File: config.mk
export PLATFORM = asap7
export DESIGN_NAME = value_change_fifo
export DESIGN_NICKNAME = d
export VERILOG_FILES = /design/src/rtl/value_change_fifo.sv
export SDC_FILE = /design/constraint.sdc
export NUM_CORES = 1
export LEC_CHECK = 0
export BUFFER_PORTS_ARGS = -buffer_cell BUFx4_ASAP7_75t_R
export CAP_MARGIN = 10
export CORE_AREA = 1 1 14.9 15.1
export CORNER = BC
export CTS_CLUSTER_DIAMETER = 50
export DETAILED_ROUTE_END_ITERATION = 16
export DIE_AREA = 0 0 15.9 16.1
export MAX_ROUTING_LAYER = M5
export PLACE_DENSITY = 0.76
export SYNTH_ARGS = -nofsm -noshare
export SYNTH_HDL_FRONTEND = slang
export SYNTH_SLANG_ARGS = --single-unit
File: constraint.sdc
# times in ps, capacitances in fF
create_clock -name clk -period 490 [get_ports clk]
set_input_delay 147 -clock clk [delete_from_list [all_inputs] [get_ports clk]]
set_output_delay 147 -clock clk [all_outputs]
set_load 3 [all_outputs]
File: src/rtl/value_change_fifo.sv
// value_change_fifo: detects changes on a sampled value and queues {value, timestamp}
// records in a show-ahead FIFO drained over a valid/ready interface.
module value_change_fifo #(
  parameter int WIDTH = 8,
  parameter int DEPTH = 4,
  parameter int TS_WIDTH = 16
) (
  input  logic                       clk,
  input  logic                       reset,
  input  logic [WIDTH-1:0]           value,
  output logic                       out_valid,
  input  logic                       out_ready,
  output logic [WIDTH-1:0]           out_value,
  output logic [TS_WIDTH-1:0]        out_time,
  output logic [$clog2(DEPTH):0]     level,
  output logic                       overflow,
  output logic [7:0]                 drop_count
);
  localparam int AW = $clog2(DEPTH);
  logic [TS_WIDTH-1:0] ts;
  logic [WIDTH-1:0] prev;
  logic primed;
  logic [AW:0] wr_ptr, rd_ptr;
  logic [WIDTH+TS_WIDTH-1:0] mem [DEPTH];
  logic change, full, pop, push, drop;
  // Pointers carry one extra bit so full and empty are distinguishable.
  always_comb begin
    level = wr_ptr - rd_ptr;
    full = level == (AW+1)'(DEPTH);
    out_valid = level != '0;
    pop = out_valid && out_ready;
    change = !primed || value != prev;
    push = change && (!full || pop);
    drop = change && full && !pop;
    out_value = out_valid ? mem[rd_ptr[AW-1:0]][WIDTH+TS_WIDTH-1:TS_WIDTH] : '0;
    out_time = out_valid ? mem[rd_ptr[AW-1:0]][TS_WIDTH-1:0] : '0;
  end
  always_ff @(posedge clk or posedge reset)
    if (reset) begin
      ts <= '0;
      prev <= '0;
      primed <= 1'b0;
      wr_ptr <= '0;
      rd_ptr <= '0;
      overflow <= 1'b0;
      drop_count <= '0;
    end else begin
      ts <= ts + 1'b1;
      prev <= value;
      primed <= 1'b1;
      if (push) wr_ptr <= wr_ptr + 1'b1;
      if (pop) rd_ptr <= rd_ptr + 1'b1;
      if (drop) overflow <= 1'b1;
      if (drop && drop_count != 8'hff) drop_count <= drop_count + 8'd1;
    end
  // Storage is not reset; pointers alone define which entries are live.
  always_ff @(posedge clk)
    if (push) mem[wr_ptr[AW-1:0]] <= {value, ts};
endmodule

==> results.toml, run 1 <==
[cts]
cts_setup_buffers = 0
cts_buffers = 17
ctsHtreeMaxLevel = 4
ctsResizeCount = 0
root_buffer = "BUFx4"
clkSinkCount = 136
cts_hold_buf = 0
cts_tree = "done"
clockBufferDepth = 2
clkTransAtPathRegs_ps = 11
clock_latency_ps = 62

[synth]
syn_inst = 682
syn_area_sq_um = 94.46
yosys-top-cells-area = "DFFHQNx1 30%, DFFASRHQNx1 16%, AND3x1 9.1%, AOI21x1 8.3%, OA211x2 6.4%"
ys_seq_area_share_pct = 45.69
avgSynthCellArea_sq_um = 0.1385
synth-main-ff-cell = "DFFHQNx1"
yosys-top-cells-count = "98 x AND3x1, 96 x DFFHQNx1, 82 x INVx1"
synthMostInstantiatedCell = "AND3x1"
synth_warnings = 1
synthDominantCellAreaShare_pct = 29.63
async_reset_ff_share_pct = 29.41
yosys_register_bits = 136
synth_cell_types = 32
synth_top_area_cell = "DFFHQNx1"

[finish]
syn2layout_area_growth_pct = 12.87
stdcell_count = 856
n_antenna_cell = 0
final_area_sq_um = 106.6
nNetsFinal = 753
layout-drive-gt1-share_pct = 28.12

[route]
drt_iter0_markers = 152
num_vias = 6153
postRouteAntennaNets = 0
wire_per_inst_um = 2.089
wirelength_mm = 1.788
first_pass_iters = 4
route.m3.wl_um = 921
drt-m2-wl_um = 655
vias_per_cell = 7.188
drc = 0
m4WireLength_um = 181

[timing]
setup_violations = 0
tightestPinTransition_ps = 155.7
setup_tns_ps = 0
rsz0062_at_grt = "no"
layout_setup_ws_ps = 30.72
maxSlewViolCount = 0
period_share_pct = 93.73
hold_viol = 0
slew_headroom_pct = 51.34
finalCriticalPeriod_ps = 459.3
fmax_mhz = 2177
finClkSkew_ps = 4.206

[power_and_ir_drop]
power.total_mw = 2.764
max-vdd-ir-drop_mv = 5.596
power.density_nw_per_um2 = 25920
p_leak_nw = 63.81

[global_route]
grt_max_degree = 99
track_usage_pct = 11.28
grt_overflow = 0
grt_pass1_wl_mm = 2.834
grt_pass1_vias = 5817

[placed_design]
dp.cells = 822
numPortBuffers = 47
place.gp.congestion = 0.6068
place_hpwl_mm = 1.120
placed_area_sq_um = 99.96
place_ws_ps = 74.71

[setup_path]
cp_max_fo = 15
worst_ep_required_time_ps = 343
critical_path.top_delay_family = "XOR/XNOR gates"
path_buf_inv = 2
critPathSlowestCell = "DFFASRHQNx1"
cp_cell_sequence = "AND2x2 > FAx1 > XNOR2x2 > XNOR2x2 > NAND2x2 > BUFx6f > OA21x2 > BUFx4"
crit_path_frequent_cell = "XNOR2x2"
critical_path_class = "reg -> out"
cp-start-kind = "flop"
ff2ff_setup_slack_ps = 144
max_stage_delay_ps = 51
cp.arrival_ps = 312
end_kind = "output port"

[floorplan]
placementRows = 51
io_pins = 48
start_util_pct = 49.62
dieHeight_um = 16.10
die_area_sq_um = 256.0
fp.coreArea_sq_um = 190.4
fp.dieW_um = 15.90

[run_status]
outcome = "finished, final reports clean"

[min_path]
hold_path.class = "reg -> reg"

[run]
maxCapViolations = 0
==> metal layers <==
layer | up-vias | share of wire [%] | track usage [%]
M7 | - | 0 | -
M6 | 0 | 0 | -
M5 | 0 | 1.6 | 1.662
M4 | 34 | 10 | 2.801
M3 | 331 | 52 | 18.09
M2 | 3428 | 37 | 19.56
M1 | 2360 | - | -
==> power breakdown <==
part	leakage, nW	switching, mW	internal (mW)	total [mW]
Combinational	38.9	0.709	0.723	1.43
Clock	5.78	0.175	0.331	0.505
Sequential	19.2	0.119	0.708	0.827
Total	63.8	1.00	1.76	2.76
==> cells in the final DEF, fill, tap and decap left out, drive strengths merged <==
master	n
TIEHI	41
AND5	1
OR4	7
DFFHQN	96
AND4	6
AO21	33
XOR2	13
XNOR2	21
DFFASRHQN	40
OR5	1
AOI21	67
OA211	52
OR2	4
AND2	4
AND3	98
NAND3	1
INV	88
FA	1
BUF	81
OA21	25
NAND2	54
OAI21	4
OR3	8
NOR2	8
==> sequential cells by signal, indices dropped and copies added, names as in the netlist <==
| register | cells |
|---|---|
| drop_count | 8 |
| mem | 96 |
| overflow | 1 |
| prev | 8 |
| primed | 1 |
| rd_ptr | 3 |
| ts | 16 |
| wr_ptr | 3 |
==> stage by stage <==
step | hold slack [ps] | util [%]
final | 36.35 | 56.01
after detailed placement | 36.31 | 52.51
after global routing | 37.06 | 56.01
after floorplan | 28.80 | -
after global placement | 35.77 | 52.51
after CTS | 36.54 | 55.74
==> final timing paths <==
path / start / endpoint / cells past startpoint
worst max register to register: rd_ptr[1] / wr_ptr[2] / 6
max in group asynchronous: reset / prev[4] / 4
min in group asynchronous: reset / drop_count[3] / 2
worst min-delay path: mem[3][3] / mem[3][3] / 1
worst min register to register: mem[3][3] / mem[3][3] / 1
worst max-delay path: wr_ptr[0] / out_value[5] / 8
==> cells by family (layout without fill, tap and decap cells) <==
| family | Yosys count | count (layout) | synth area share (%) |
|---|---|---|---|
| AOI/OAI and AO/OA | 181 | 181 | 20.99 |
| xor gates and xnor gates | 34 | 34 | 5.850 |
| adders and majority gates | 1 | 1 | 0.2161 |
| buffers and inverters | 137 | 169 | 8.798 |
| DFF | 136 | 136 | 45.69 |
| other | 1 | 41 | 0.04630 |
| and+or+nand+nor | 192 | 192 | 18.41 |
==> final cells by class <==
class	count	area, sq um
clock buffers	26	5.642
clock inverters	6	0.4957
fillers	901	83.73
inverters	82	3.587
multi-input cells	408	43.01
flip-flops and latches	136	43.16
well taps	102	2.974
tie cells	41	1.793
repair buffers	55	5.963
(Power assumes the default switching activity.)
==> run 2: changes to the inputs <==
- CORE_AREA: 1 1 14.9 15.1 -> 1 1 14.3 14.5
- DIE_AREA: 0 0 15.9 16.1 -> 0 0 15.3 15.5
- PLACE_DENSITY: 0.76 -> 0.81
==> run 2 against run 1 <==
  * Hold slack got worse by 0.22 ps
  * Combinational power hardly changed
  * Total power is 2.7% lower
  * Largest power group unchanged
==> results.toml, run 2 (synthesis results as in run 1) <==
[placed_design]
place_hpwl_mm = 1.119
numPortBuffers = 47
place.gp.congestion = 0.5982

[route]
wire_per_inst_um = 2.094
wirelength_mm = 1.786
drc = 0
first_pass_iters = 4
postRouteAntennaNets = 0
drt_iter0_markers = 170
vias_per_cell = 7.198
num_vias = 6140

[timing]
setup_tns_ps = 0
fmax_mhz = 2231
finalCriticalPeriod_ps = 448.3
hold_viol = 0
whs_ps = 36.13
slew_headroom_pct = 43.77
setup_violations = 0
tightestPinTransition_ps = 179.9
maxSlewViolCount = 0
period_share_pct = 91.48
rsz0062_at_grt = "no"
finClkSkew_ps = 4.573

[floorplan]
dieHeight_um = 15.50
fp.dieW_um = 15.30
start_util_pct = 53.97
fp.coreArea_sq_um = 175.0
io_pins = 48
placementRows = 49
die_area_sq_um = 237.2

[global_route]
grt_pass1_vias = 5844
grt_max_degree = 99
grt_overflow = 0
track_usage_pct = 12.31
grt_pass1_wl_mm = 2.875

[finish]
layout-drive-gt1-share_pct = 28.08
nNetsFinal = 754
fillCellCount = 870
syn2layout_area_growth_pct = 11.53
multi_input_area_sq_um = 42.95
largest_reg_flops = 96
final_cell_mix = "98 x AND3x1, 96 x DFFHQNx1, 82 x INVx1"
n_antenna_cell = 0
regArea_sq_um = 43.16
final_common_cell = "AND3x1"

[min_path]
min_from = "mem[2][9]"
hold_depth = 1
hold_path.class = "reg -> reg"

[cts]
cts_tree = "done"
clockBufferDepth = 2
root_buffer = "BUFx4"
cts_hold_buf = 0
clkTransAtPathRegs_ps = 11
cts_setup_buffers = 0
ctsHtreeMaxLevel = 4
cts_buffers = 17
clkSinkCount = 136
clock_latency_ps = 62
ctsResizeCount = 0

[setup_path]
cp.arrival_ps = 301
cp_max_fo = 14
cp-startpoint = "wr_ptr[0]"
max_stage_delay_ps = 52
cp-start-kind = "flop"
r2r-start = "rd_ptr[1]"
cp_cell_sequence = "AND2x2 > FAx1 > XNOR2x2 > XNOR2x2 > NAND2x1 > BUFx3 > OA21x2 > BUFx4"
critical_path_class = "reg -> out"
end_kind = "output port"
path_buf_inv = 2
worst_ep_required_time_ps = 343
crit_path_frequent_cell = "XNOR2x2"
critPathSlowestCell = "DFFASRHQNx1"
r2r_cells = 6
critical_path.top_delay_family = "XOR/XNOR gates"
cp_num_cells = 8

[power_and_ir_drop]
p_leak_nw = 62.40
p_seq_share_pct = 30.8
max-vdd-ir-drop_mv = 6.037
pwr-share-comb_pct = 53.2
p_int_mw = 1.694
clock_power_share_pct = 16.0
power.total_mw = 2.689
power_switching_uw = 995.7
sw_frac_of_total_pct = 37.02
power.density_nw_per_um2 = 25530

[run_status]
outcome = "finished, final reports clean"

[run]
maxCapViolations = 0
## run 2: cell types whose count changed in the layout (fill, tap and decap cells not counted), sizes merged
cell and change:
INV -1, BUF +2
## run 2: metrics by stage
stage	worst slack [ps]	util, %	cells	cell area [sq um]
2_1_floorplan	65.31	-	722	96.21
3_3_place_gp	96.98	57.06	819	99.87
3_5_place_dp	93.61	57.29	821	100.3
4_1_cts	40.36	60.19	853	105.4
5_1_grt	32.66	60.19	853	105.4
6_report	41.75	60.19	853	105.4
## run 2: final timing paths
path / endpoint / slack [ps]
worst max-delay path: out_time[9] / 42
min in group asynchronous: drop_count[3] / 109
max in group asynchronous: ts[8] / 307
worst max register to register: mem[1][22] / 163
worst min-delay path: mem[2][9] / 36
worst min register to register: mem[2][9] / 36
## run 2: final cells by class
class                   count  share of cell area [%]
well taps                  98                   2.712
multi-input cells         408                   40.77
clock buffers              27                   4.428
flip-flops and latches    136                   40.96
inverters                  82                   3.404
tie cells                  41                   1.702
clock inverters             5                  0.3875
repair buffers             56                   5.632
## run 2: power groups by stage
| stage | combinational [mW] | sequential (mW) | clock, mW |
|---|---|---|---|
| final | 1.43 | 0.829 | 0.430 |
| after floorplan | 1.15 | 0.830 | 0 |
| after global placement | 1.41 | 0.837 | 0 |
| after CTS | 1.43 | 0.829 | 0.431 |
| after global routing | 1.49 | 0.838 | 0.445 |
| after detailed placement | 1.42 | 0.841 | 0 |
## run 2: layer usage
metal	track usage (%)	wire length, um
M7	-	0
M4	2.855	171
M2	21.65	645
M3	19.56	934
M5	1.983	35
M6	-	0
==> run 3: changes to the inputs <==
- CORE_AREA: 1 1 14.3 14.5 -> 0.5 0.5 11.7 16.4
- DIE_AREA: 0 0 15.3 15.5 -> 0 0 12.2 16.9
==> run 3 against run 2 <==
  * Clock power grew 11%
  * Count of clock-buffer cells in the layout grew 2
  * Largest cell class unchanged
  * Via count is essentially flat
  * Critical endpoint is now out_time[10]
  * Register-to-register slack lost 23 ps
  * Critical path depth is the same
  * Utilization grew 0.82 points
  * Largest power group unchanged
  * Total power grew 1.4%
  * Global-route usage grew 1.4 points
==> results.toml, run 3 (synthesis results as in run 1) <==
[setup_path]
r2r-start = "rd_ptr[1]"
cp_max_fo = 18
crit_end = "out_time[10]"
worst_ep_required_time_ps = 343
critPathSlowestCell = "DFFASRHQNx1"
path_buf_inv = 2
max_stage_delay_ps = 52
r2r_cells = 6
critical_path.top_delay_family = "XOR/XNOR gates"
reg2reg_to = "wr_ptr[2]"
crit_path_frequent_cell = "XNOR2x2"
cp-startpoint = "wr_ptr[0]"
ff2ff_setup_slack_ps = 140
cp_num_cells = 8
end_kind = "output port"
cp_cell_sequence = "AND2x2 > FAx1 > XNOR2x2 > XNOR2x2 > NAND2x2 > BUFx3 > OA21x2 > BUFx4"
critical_path_class = "reg -> out"
cp.arrival_ps = 319
cp-start-kind = "flop"

[finish]
final_common_cell = "AND3x1"
fillCellCount = 873
final_cell_mix = "98 x AND3x1, 96 x DFFHQNx1, 82 x INVx1"
nNetsFinal = 751
largest_reg_flops = 96
layout-drive-gt1-share_pct = 27.93
final_area_sq_um = 106.3
syn2layout_area_growth_pct = 12.52
n_antenna_cell = 0

[global_route]
grtUsagem4_pct = 2.650
grt_pass1_wl_mm = 2.772
grt_overflow = 0
m3_usage_pct = 23.20
grt_pass1_vias = 5837
grt.busiest_layer = "M3"
track_usage_pct = 13.73
grt_max_degree = 101
grt_util_m2_pct = 22.55

[placed_design]
place_hpwl_mm = 1.046
numPortBuffers = 47
placed_area_sq_um = 100.2
place.gp.congestion = 0.5441

[route]
route.m3.wl_um = 939
m4WireLength_um = 147
first_pass_iters = 4
wirelength_mm = 1.716
postRouteAntennaNets = 0
drc = 0
vias_per_cell = 7.068
num_vias = 6135
drt_iter0_markers = 119
wire_per_inst_um = 1.977
drt-m2-wl_um = 592

[floorplan]
start_util_pct = 54.23
dieHeight_um = 16.90
placementRows = 58
die_area_sq_um = 206.2
fp.dieW_um = 12.20
io_pins = 48
fp.coreArea_sq_um = 174.2

[min_path]
hold_path.class = "reg -> reg"

[cts]
cts_setup_buffers = 0
clockBufferDepth = 2
cts_buffers = 17
clock_latency_ps = 62
root_buffer = "BUFx4"
clkTransAtPathRegs_ps = 11
clkSinkCount = 136
ctsHtreeMaxLevel = 4
cts_tree = "done"

[timing]
setup_violations = 0
hold_viol = 0
finalCriticalPeriod_ps = 466.1
maxSlewViolCount = 0
fmax_mhz = 2146
tightestPinTransition_ps = 140.3
rsz0062_at_grt = "no"
finClkSkew_ps = 3.868
setup_tns_ps = 0
slew_headroom_pct = 56.14
period_share_pct = 95.12

[run_status]
outcome = "finished, final reports clean"

[run]
maxCapViolations = 0

[power_and_ir_drop]
max-vdd-ir-drop_mv = 10.70
p_leak_nw = 62.88
power.density_nw_per_um2 = 25640
run 3: routing by layer:
metal	vias to the layer above	part of all wire (%)
M3	329	55
M2	3398	34
M4	53	8.6
M5	0	2.0
M1	2355	-
M7	-	0
M6	0	0
run 3: cell type report:
type	count	area, sq um	share of cell area [%]
clock buffer	29	5.511	5.185
clock inverter	3	0.2333	0.2195
inverter	82	3.587	3.374
multi-input combinational	408	43.01	40.47
sequential	136	43.16	40.60
tap	116	3.383	3.182
tie	41	1.793	1.687
timing repair buffer	53	5.613	5.281
run 3: timing repair:
| item | CTS | global route |
|---|---|---|
| endpoints found under the setup margin | 0 | 1 |
| gates resized for setup | 0 | 1 |
| hold buffers | 0 | 0 |
run 3: worst min-delay path by stage:
| stage | start | slack, ps | to | cells past startpoint |
|---|---|---|---|---|
| after CTS | mem[2][10] | 36 | mem[2][10] | 1 |
| after detailed placement | mem[2][10] | 36 | mem[2][10] | 1 |
| after global routing | mem[2][10] | 37 | mem[2][10] | 1 |
| after global placement | mem[3][14] | 36 | mem[3][14] | 1 |
| final | mem[3][4] | 36 | mem[3][4] | 1 |
| after floorplan | ts[0] | 29 | ts[0] | 0 |
run 3: stage by stage:
step                util [%]  hold slack [ps]  setup WS [ps]  cells  total power, mW
finish                 61.01            36.29          23.93    868            2.726
global route           61.01            37.30          15.34    868            2.803
CTS                    60.83            36.48          10.06    867            2.725
detailed placement     57.53            36.19          76.45    835            2.253
global placement       57.53            35.87          82.71    835            2.234
floorplan                  -            28.80          65.31    722            1.983
run 3: power breakdown:
group	total [mW]	leakage [nW]	switching, mW	internal (mW)
clock network	0.479	5.33	0.166	0.312
logic	1.42	38.4	0.702	0.717
registers	0.828	19.2	0.120	0.708
